File: src/rtl/stack_pkg.sv
// Shared definitions for the stack sequencer and the shift-register stacks.
// Op codes on the request side, delta encodings and fill pattern on the stack side.
package stack_pkg;

    localparam logic [2:0] OP_NOP     = 3'b000;
    localparam logic [2:0] OP_PUSH    = 3'b001;
    localparam logic [2:0] OP_POP     = 3'b010;
    localparam logic [2:0] OP_REPLACE = 3'b011;
    localparam logic [2:0] OP_POPREPL = 3'b100;

    // delta bit0 = move, bit1 = direction (1 = pop)
    localparam logic [1:0] DELTA_NONE = 2'b00;
    localparam logic [1:0] DELTA_PUSH = 2'b01;
    localparam logic [1:0] DELTA_POP  = 2'b11;

    // Value the stack shifts into vacated tail cells.
    localparam logic [17:0] EMPTY_FILL = 18'h15555;

    typedef struct packed {
        logic       we;
        logic [1:0] delta;
    } stk_ctl_t;

    // Reserved codes fall through to a plain NOP.
    function automatic stk_ctl_t op_encode(input logic [2:0] op);
        stk_ctl_t c;
        c.we    = 1'b0;
        c.delta = DELTA_NONE;
        case (op)
            OP_PUSH:    begin c.we = 1'b1; c.delta = DELTA_PUSH; end
            OP_POP:     begin c.we = 1'b0; c.delta = DELTA_POP;  end
            OP_REPLACE: begin c.we = 1'b1; c.delta = DELTA_NONE; end
            OP_POPREPL: begin c.we = 1'b1; c.delta = DELTA_POP;  end
            default:    begin c.we = 1'b0; c.delta = DELTA_NONE; end
        endcase
        return c;
    endfunction

endpackage

File: src/rtl/stack_depth.sv
// Saturating stack occupancy counter with over/underflow detection.
// Depth updates on the accepting edge; error pulses are combinational in the accept cycle.
// No backpressure of its own: only counts when accept is asserted.
module stack_depth
    import stack_pkg::*;
#(
    parameter int DEPTH = 16,
    parameter int DW    = $clog2(DEPTH + 2)
) (
    input  logic          clk,
    input  logic          rst_n,
    input  logic          accept,
    input  logic [2:0]    op,
    output logic [DW-1:0] depth,
    output logic          ovf,
    output logic          unf
);

    localparam logic [DW-1:0] CAP = DW'(DEPTH + 1);

    logic [DW-1:0] depth_nxt;

    always_comb begin
        depth_nxt = depth;
        ovf       = 1'b0;
        unf       = 1'b0;
        if (accept) begin
            case (op)
                OP_PUSH: begin
                    if (depth == CAP) ovf = 1'b1;
                    else              depth_nxt = depth + DW'(1);
                end
                OP_POP: begin
                    if (depth == '0) unf = 1'b1;
                    else             depth_nxt = depth - DW'(1);
                end
                OP_REPLACE: begin
                    if (depth == '0) begin
                        unf = 1'b1;
`ifndef STACK_CTL_GUARD_EN
                        // The write invents a head cell out of nothing.
                        depth_nxt = DW'(1);
`endif
                    end
                end
                OP_POPREPL: begin
                    if (depth >= DW'(2)) depth_nxt = depth - DW'(1);
                    else begin
                        unf = 1'b1;
`ifndef STACK_CTL_GUARD_EN
                        depth_nxt = DW'(1);
`endif
                    end
                end
                default: depth_nxt = depth;
            endcase
        end
    end

    always_ff @(posedge clk or negedge rst_n) begin
        if (!rst_n) depth <= '0;
        else        depth <= depth_nxt;
    end

endmodule

File: src/rtl/stack_ctl.sv
// Stack op sequencer: registers ops into stack we/delta/wd, tracks depth, sticky errors (opt. STACK_CTL_GUARD_EN).
// Latency 1 cycle from acceptance to stack control outputs.
// req_ready = !hold; while hold is high every output register and depth is frozen.
module stack_ctl
    import stack_pkg::*;
#(
    parameter int WIDTH = 18,
    parameter int DEPTH = 16,
    parameter int DW    = $clog2(DEPTH + 2)
) (
    input  logic             clk,
    input  logic             rst_n,
    input  logic             hold,
    input  logic             req_valid,
    output logic             req_ready,
    input  logic [2:0]       req_op,
    input  logic [WIDTH-1:0] req_data,
    output logic             stk_we,
    output logic [1:0]       stk_delta,
    output logic [WIDTH-1:0] stk_wd,
    output logic [DW-1:0]    depth,
    output logic             empty,
    output logic             full,
    output logic             err_ovf,
    output logic             err_unf,
    input  logic             err_clr
);

    localparam logic [DW-1:0] CAP = DW'(DEPTH + 1);

    logic     accept;
    logic     ovf_pulse;
    logic     unf_pulse;
    logic     issue;
    stk_ctl_t enc;

    assign req_ready = !hold;
    assign accept    = req_valid && !hold;
    assign enc       = op_encode(req_op);

`ifdef STACK_CTL_GUARD_EN
    // Faulting ops are flagged but reach the stack as NOP so its contents survive.
    assign issue = accept && !(ovf_pulse || unf_pulse);
`else
    assign issue = accept;
`endif

    stack_depth #(
        .DEPTH (DEPTH),
        .DW    (DW)
    ) u_depth (
        .clk    (clk),
        .rst_n  (rst_n),
        .accept (accept),
        .op     (req_op),
        .depth  (depth),
        .ovf    (ovf_pulse),
        .unf    (unf_pulse)
    );

    always_ff @(posedge clk or negedge rst_n) begin
        if (!rst_n) begin
            stk_we    <= 1'b0;
            stk_delta <= DELTA_NONE;
            stk_wd    <= '0;
        end else if (!hold) begin
            if (issue) begin
                stk_we    <= enc.we;
                stk_delta <= enc.delta;
                if (enc.we) stk_wd <= req_data;
            end else begin
                stk_we    <= 1'b0;
                stk_delta <= DELTA_NONE;
            end
        end
    end

    // Set beats clear; clear works even while stalled.
    always_ff @(posedge clk or negedge rst_n) begin
        if (!rst_n) begin
            err_ovf <= 1'b0;
            err_unf <= 1'b0;
        end else begin
            if (ovf_pulse)    err_ovf <= 1'b1;
            else if (err_clr) err_ovf <= 1'b0;
            if (unf_pulse)    err_unf <= 1'b1;
            else if (err_clr) err_unf <= 1'b0;
        end
    end

    assign empty = (depth == '0);
    assign full  = (depth == CAP);

endmodule

File: config.mk
export PLATFORM = ihp-sg13g2
export DESIGN_NAME = stack_ctl
export DESIGN_NICKNAME = d
export VERILOG_FILES = /design/src/rtl/stack_pkg.sv /design/src/rtl/stack_depth.sv /design/src/rtl/stack_ctl.sv
export SDC_FILE = /design/constraint.sdc
export NUM_CORES = 1
export LEC_CHECK = 0
export ABC_AREA = 1
export BUFFER_PORTS_ARGS = -buffer_cell sg13g2_buf_2
export CAP_MARGIN = 20
export CORE_MARGIN = 24
export CORE_UTILIZATION = 35
export DETAILED_ROUTE_END_ITERATION = 7
export SYNTH_ARGS = -nofsm -noshare
export SYNTH_HDL_FRONTEND = slang
export SYNTH_HIERARCHICAL = 1
export SYNTH_SLANG_ARGS = --single-unit
File: constraint.sdc
create_clock -name clk -period 0.9 [get_ports clk]
set_input_delay 0.045 -clock clk [delete_from_list [all_inputs] [get_ports clk]]
set_output_delay 0.045 -clock clk [all_outputs]
set_load 0.02 [all_outputs]
==> metrics.txt, run 1 <==
Clock Latency Late Sink=approximately 0.2 ns; setup repair after global routing missed its margin=yes; most frequent cell after synthesis=sg13g2_nand2_1; wl on Metal2=roughly 3.7 mm; Remaining Overflow, GRT=0; Die Outline Area=approximately 19,000 µm²; final clock period utilization by the worst path=1.10; Static Leakage=267 nW; PnR worst setup slack=-0.0873 ns; placer's final routability congestion estimate=roughly 0.52; Fmax achieved=around 1 GHz; Worst slew margin=0.931; largest incremental delay on the critical path=roughly 0.2 ns; effective utilization at floorplan=0.364; Worst VDD drop=around 13 mV; Vias/cell=a little over 5; total clock sinks=28; register area share after synthesis=0.480; number of cells in the finished layout apart from fillers=around 310; most frequently used flop master after synthesis=sg13g2_dfrbpq_1; stages on the worst setup path=9; final routed wire length divided by cell count=between 20 and 25 µm; Bufs on Longest Clock Path=2; FF-to-FF path depth=9; number of warning messages in the yosys log=4; Placement Rows=23; transition time at the pin with the least slew margin=approximately 0.17 ns; Finished Core Util=0.500; Detailed Route Iter0 Violations=100; Netlist Area Pre-Place=around 2900 µm²; failing checks=negative setup slack; I/O pin total=57; clock skew after layout=0.00605 ns; total power divided by cell area=1070 nW/µm²; type of the worst setup path=reg -> reg; antenna violations before repair=0; MaxCap Viol Count=0; buffer type at the clock tree root=sg13g2_buf_4; final setup vio count=5; maximum fanout count along the critical path=5; Inserted Diodes=0; hold path start=req_data[16]; width of the die=~140 µm; most frequent cells after synthesis=74 x sg13g2_nand2_1, 28 x sg13g2_dfrbpq_1, 27 x sg13g2_nand3_1, 13 x sg13g2_nand2_2; standard cell with the maximum stage delay on the critical path=sg13g2_dfrbpq_2; final-report max-slew violation count=0; setup slack of the worst register-to-register path=-0.09 ns; dominant cells by area after synthesis=sg13g2_dfrbpq_1 48%, sg13g2_nand2_1 19%, sg13g2_nand3_1 8.6%; drt drc=0; Post-Synthesis Mean Instance Area=around 14 µm²; via count of the first global-routing pass=about 1,700; layout overhead on the synthesized area=37.4%; fraction of layout cells with a size suffix above 1=0.323; Arr. time, crit path=1.07 ns; Period minus WS final=about 1 ns; IO buf count=56; crit end category=flip-flop; startpoint kind of the worst setup timing path=flip-flop; pin count of the biggest net entering global routing=9; depth of the CTS H-tree=2; Final Hold Viols=0; power consumption=between 4 and 5 mW; Metal4 WL post-DR=around 42 µm; max-fanout violation count=0; Buf+Inv Stages, Crit Path=2; net count after synthesis=~230; capturing point of the worst reg2reg path=u_depth/depth[3]; total wirelength of the detailed-routed design=between 6 and 7 mm; launching element of the worst setup path=u_depth/depth[3]; number of nets at the end of the flow=339; cell count after synthesis=about 200; clk slew on worst S/H paths=approximately 0.05 ns; reg-to-reg critical path startpoint=u_depth/depth[3]; Post-DRT Antenna Nets=0; fraction of post-synthesis cell area in the top cell type by area=0.480; worst setup path endpoint=u_depth/depth[3]; CP Data Required Time=around 0.98 ns; tap cell instance count=0; first-pass iteration count of the detailed router=4; register bit total from synthesis=28; total half-perimeter wirelength after legalization and detailed placement=5.41 mm; number of fillers in the final layout=approximately 480; Tot GR Track Use=0.0481; Hold Path Class=in -> reg; status=finished, violations left; wire length of the first global-routing pass=10.4 mm; CORE AREA=between 7000 and 8000 µm²; number of placed instances with taps included=292; worst-path cell chain=nor2_2, nand3_1, buf_1, nor2_2, nor2_1, nand3_1, buf_4, nand2_1, nand2_1; distinct cell type count after synthesis=26; clock tree from TritonCTS=done; routed length on Metal3=3.10 mm; number of buffers created by CTS=5; family of cells with the greatest summed delay on the critical path=simple AND/OR/NAND/NOR gates; Synth area leader=sg13g2_dfrbpq_1; vias after detailed routing=1,601; height of the die=138 µm
==> sequential cells by signal, indices dropped and copies added (netlist names) <==
signal	flops
err_ovf	1
stk_we	1
err_unf	1
u_depth/depth	5
stk_wd	18
stk_delta	2
==> through the flow <==
| stage | TNS [ns] | area, µm² | worst slack (ns) | hold slack (ns) |
|---|---|---|---|---|
| 3_3_place_gp | -0.111 | 3630 | -0.0309 | 0.206 |
| 3_5_place_dp | -0.0870 | 3630 | -0.0243 | 0.210 |
| 5_1_grt | -0.847 | 3930 | -0.157 | 0.000404 |
| 2_1_floorplan | 0 | 2860 | 0.0175 | 0.136 |
| 4_1_cts | -0.0948 | 3820 | -0.0261 | 0.000442 |
| 6_report | -0.416 | 3930 | -0.0873 | 0.00318 |
==> report_power, final <==
group	switching [mW]	internal, mW	total [mW]
Clock	0.271	0.231	0.502
Combinational	0.832	0.668	1.50
Sequential	0.122	2.07	2.19
==> cell usage in the layout (no fill, tap or decap) <==
| master | Yosys | final |
|---|---|---|
| sg13g2_nand2_1 | 74 | 72 |
| sg13g2_buf_2 | 1 | 59 |
| sg13g2_buf_1 | 1 | 41 |
| sg13g2_nand3_1 | 27 | 27 |
| sg13g2_dfrbpq_1 | 28 | 23 |
| sg13g2_nand2_2 | 13 | 15 |
| sg13g2_inv_1 | 12 | 12 |
| sg13g2_nor2_1 | 12 | 11 |
| sg13g2_dlygate4sd3_1 | 0 | 9 |
| sg13g2_buf_4 | 1 | 6 |
| sg13g2_nor2_2 | 4 | 5 |
| sg13g2_dfrbpq_2 | 0 | 5 |
| sg13g2_nor3_2 | 3 | 4 |
| sg13g2_inv_2 | 3 | 3 |
| sg13g2_nand2b_1 | 3 | 3 |
| sg13g2_nor2b_1 | 2 | 2 |
| sg13g2_nand3b_1 | 2 | 2 |
| sg13g2_o21ai_1 | 2 | 2 |
| sg13g2_a21o_1 | 2 | 2 |
| sg13g2_buf_8 | 2 | 2 |
| sg13g2_or3_1 | 1 | 1 |
| sg13g2_xor2_1 | 1 | 1 |
| sg13g2_a21oi_1 | 2 | 1 |
| sg13g2_nor4_1 | 1 | 1 |
| sg13g2_a21oi_2 | 0 | 1 |
| sg13g2_nor2b_2 | 1 | 1 |
| sg13g2_nand4_1 | 1 | 1 |
| sg13g2_xnor2_1 | 1 | 1 |
==> layer usage <==
layer   GRT usage  part of all wire  up-vias
Metal1          -                 -      883
Metal2      0.112              0.54      706
Metal3     0.0831              0.45       12
Metal4          0            0.0061        0
Metal5          0                 0        -
==> worst min-delay path, delay by kind of cell <==
kind | cells | cell delay [ns]
buf+inv | 1 | 0.06
simple gates | 2 | 0.07
==> kinds of logic after synthesis <==
group           synth area share
buf+inv                   0.0578
simple gates               0.430
compound gates            0.0216
flops                      0.480
xor+xnor                  0.0102
==> worst min-delay path by stage <==
| stage | to | slack (ns) | cells after the start |
|---|---|---|---|
| 3_5_place_dp | stk_wd[15] | 0.21 | 3 |
| 5_1_grt | stk_wd[16] | 0.0004 | 3 |
| 6_report | stk_wd[16] | 0.003 | 3 |
| 3_3_place_gp | stk_wd[17] | 0.21 | 3 |
| 2_1_floorplan | err_ovf | 0.14 | 0 |
| 4_1_cts | stk_wd[16] | 0.0004 | 3 |
==> area by class of cell <==
cell class              count  area (µm²)  share of cell area
inverters                  15        87.1              0.0222
repair buffers            110        1030               0.262
clock buffers               7        87.1              0.0222
multi-input cells         153        1340               0.342
flip-flops and latches     28        1380               0.352
==> repair_timing <==
item	4_1_cts	5_1_grt
hold buffers	5	4
setup endpoints to repair	6	7
setup buffers	2	3
hold endpoints to repair	5	4
pin swaps	5	3
gates resized for setup	2	5
Note: power is estimated with default switching activity, not from simulation.
==> inputs of run 2 (changes only) <==
--- a/config.mk
+++ b/config.mk
@@ -11,6 +11,7 @@
 export CORE_MARGIN = 24
 export CORE_UTILIZATION = 35
 export DETAILED_ROUTE_END_ITERATION = 7
+export PLACE_DENSITY_LB_ADDON = 0.25
 export SYNTH_ARGS = -nofsm -noshare
 export SYNTH_HDL_FRONTEND = slang
 export SYNTH_HIERARCHICAL = 1
==> run 2 against run 1 <==
Net effect: the run still ends with negative setup slack unresolved; sequential power is essentially flat; first-iteration DRC count shrank 16%; die area is the same; clock skew is essentially flat; sequential share of layout area shrank 0.89 points; combinational power grew 3%; final cell count grew 2.6%; clock-buffer cell count grew 1; sequential cell count is the same; largest power group unchanged.
==> metrics.txt, run 2 (synthesis results as in run 1) <==
status=finished, violations left; failing checks=negative setup slack; Tot GR Track Use=0.0489 (+0.000831); worst-path cell chain=nor2_2, nand2_1, nor2_1, a21oi_2, buf_1, nor2b_2, nand2_1, nand2_1; CORE AREA=7850 µm² (unchanged); width of the die=138 µm (unchanged); Metal2 Usage GRT=0.121 (+0.00882); max-fanout violation count=0 (unchanged); FF-to-FF path depth=8 (-1); Post-DRT Antenna Nets=0 (unchanged); Arr. time, crit path=1.01 ns (-0.06 ns); pin count of the biggest net entering global routing=9 (unchanged); type of the worst setup path=reg -> reg; reg-to-reg critical path startpoint=u_depth/depth[2]; maximum fanout count along the critical path=5 (unchanged); setup repair after global routing missed its margin=yes; total power divided by cell area=1050 nW/µm² (-1.3%); GR Layer Usage Metal4=0 (unchanged); Hold Path Class=in -> reg; final clock period utilization by the worst path=1.03 (-0.0681); setup slack of the worst register-to-register path=-0.03 ns (+0.06 ns); Static Leakage=255 nW (-4.3%); clk slew on worst S/H paths=0.05 ns (about the same); crit end category=flip-flop; largest registers ranked by flip-flop count=stk_wd: 18 flops, u_depth/depth: 5 flops, stk_delta: 2 flops; clock tree from TritonCTS=done; Period minus WS final=0.926 ns (-0.0613 ns); Clock Latency Late Sink=0.20 ns (about the same); height of the die=138 µm (unchanged); Most Crowded Layer GR=Metal2; Detailed Route Iter0 Violations=84 (-16%); number of buffers created by CTS=5 (unchanged); Final Hold Viols=0 (unchanged); highest-count cells in the layout ignoring fill and taps=74 x sg13g2_nand2_1, 64 x sg13g2_buf_2, 40 x sg13g2_buf_1; flip-flop count of the largest register, all copies and words added=18 (unchanged); Vias/cell=4.88 (-4.5%); capturing point of the worst reg2reg path=u_depth/depth[3]; antenna violations before repair=0 (unchanged); Endpoint, Worst Hold=stk_wd[8]; largest incremental delay on the critical path=0.20 ns (about the same); total clock sinks=28 (unchanged); number of stages on the worst hold path=3 (unchanged); family of cells with the greatest summed delay on the critical path=simple AND/OR/NAND/NOR gates; CP most frequent cell=sg13g2_nand2_1; Die Outline Area=19,100 µm² (unchanged); Inserted Diodes=0 (unchanged); Finished Core Util=0.513 (+0.0123); MaxCap Viol Count=0 (unchanged); Fmax achieved=1.08 GHz (+6.6%); drt drc=0 (unchanged); CP Data Required Time=0.98 ns (about the same); Bufs on Longest Clock Path=2 (unchanged); depth of the CTS H-tree=2 (unchanged); placer's final routability congestion estimate=0.507 (-3.1%); commonest non-fill, non-tap cell in the layout=sg13g2_nand2_1; layout overhead on the synthesized area=40.8%; vias after detailed routing=1,568 (-2.1%); clock skew after layout=0.00590 ns (-0.000152 ns); startpoint kind of the worst setup timing path=flip-flop; wire length of the first global-routing pass=10.5 mm (+1.3%); Buf+Inv Stages, Crit Path=1 (-1); total wirelength of the detailed-routed design=6.79 mm (-1.4%); final setup vio count=5 (unchanged); standard cell with the maximum stage delay on the critical path=sg13g2_dfrbpq_2; Worst slew margin=0.933 (+0.00239); PnR worst setup slack=-0.0260 ns (+0.0613 ns); number of fillers in the final layout=501 (+5.3%); Worst VDD drop=17.5 mV (+35%); IO buf count=56 (unchanged); fraction of layout cells with a size suffix above 1=0.333 (+0.0106); Metal3 usage in global routing=0.0792 (-0.00383); register with the highest flop count=stk_wd; Remaining Overflow, GRT=0 (unchanged); effective utilization at floorplan=0.364 (unchanged); Placement Rows=23 (unchanged); number of nets at the end of the flow=346 (+2.1%); final routed wire length divided by cell count=21.2 µm (-3.9%); total half-perimeter wirelength after legalization and detailed placement=5.32 mm (-1.5%); hold path start=req_data[8]; via count of the first global-routing pass=1,644 (-1.4%); transition time at the pin with the least slew margin=0.168 ns (-0.00599 ns); buffer type at the clock tree root=sg13g2_buf_4; tap cell instance count=0 (unchanged); total negative slack=-0.0976 ns (+0.318 ns); first-pass iteration count of the detailed router=4 (unchanged); I/O pin total=57 (unchanged); final-report max-slew violation count=0 (unchanged)
run 2: changes by cell type in the layout (fill, tap and decap cells not counted), sizes merged:
cell	before	now
buf	108	113
dlygate4sd3	9	12
run 2: report_power, final:
group          internal, mW  switching, mW
sequential             2.06          0.116
clock                 0.243          0.269
combinational         0.704          0.842
total                  3.01           1.23
run 2: metal layers:
layer / vias to the layer above / wire length [µm]
Metal4: 0 / 120
Metal3: 17 / 2920
Metal5: - / 0
Metal2: 653 / 3750
Metal1: 898 / -
run 2: final cells by class:
class | count | area (µm²) | area share
multi-input combinational | 153 | 1350 | 0.335
timing repair buffer | 117 | 1110 | 0.277
clock buffer | 8 | 94.3 | 0.0235
sequential | 28 | 1380 | 0.343
inverter | 15 | 88.9 | 0.0221
run 2: worst max path at each step:
stage	start	end	slack (ns)	depth (start not counted)
floorplan	u_depth/depth[0]	u_depth/depth[4]	0.02	7
global placement	u_depth/depth[0]	u_depth/depth[2]	-0.05	7
detailed placement	u_depth/depth[0]	u_depth/depth[3]	-0.07	7
CTS	u_depth/depth[1]	u_depth/depth[3]	-0.04	7
global route	u_depth/depth[2]	u_depth/depth[2]	-0.13	7
finish	u_depth/depth[2]	u_depth/depth[3]	-0.03	8
run 2: stage by stage:
step / instances / area [µm²] / setup slack, ns / power [mW] / hold slack [ns]
floorplan: 201 / 2860 / 0.0175 / 2.97 / 0.136
global placement: 294 / 3640 / -0.0459 / 3.61 / 0.205
detailed placement: 294 / 3640 / -0.0716 / 3.62 / 0.210
CTS: 319 / 3970 / -0.0370 / 4.23 / 0.000249
global route: 321 / 4020 / -0.133 / 4.51 / 0.00375
finish: 321 / 4020 / -0.0260 / 4.24 / 0.00625
run 2: worst register-to-register path, stage delays in order (launching register included):
cell             delay [ns]
sg13g2_dfrbpq_2        0.20
sg13g2_nor2_2          0.09
sg13g2_nand2_1         0.07
sg13g2_nor2_1          0.10
sg13g2_a21oi_2         0.09
sg13g2_buf_1           0.08
sg13g2_nor2b_2         0.10
sg13g2_nand2_1         0.05
sg13g2_nand2_1         0.04
run 2: timing repair:
| action | in CTS | in global routing |
|---|---|---|
| pin swaps | 6 | 3 |
| setup endpoints to repair | 6 | 8 |
| endpoints found under the hold margin | 11 | 1 |
| setup buffers | 6 | 1 |
| resized for setup | 2 | 5 |
| hold buffers | 11 | 1 |
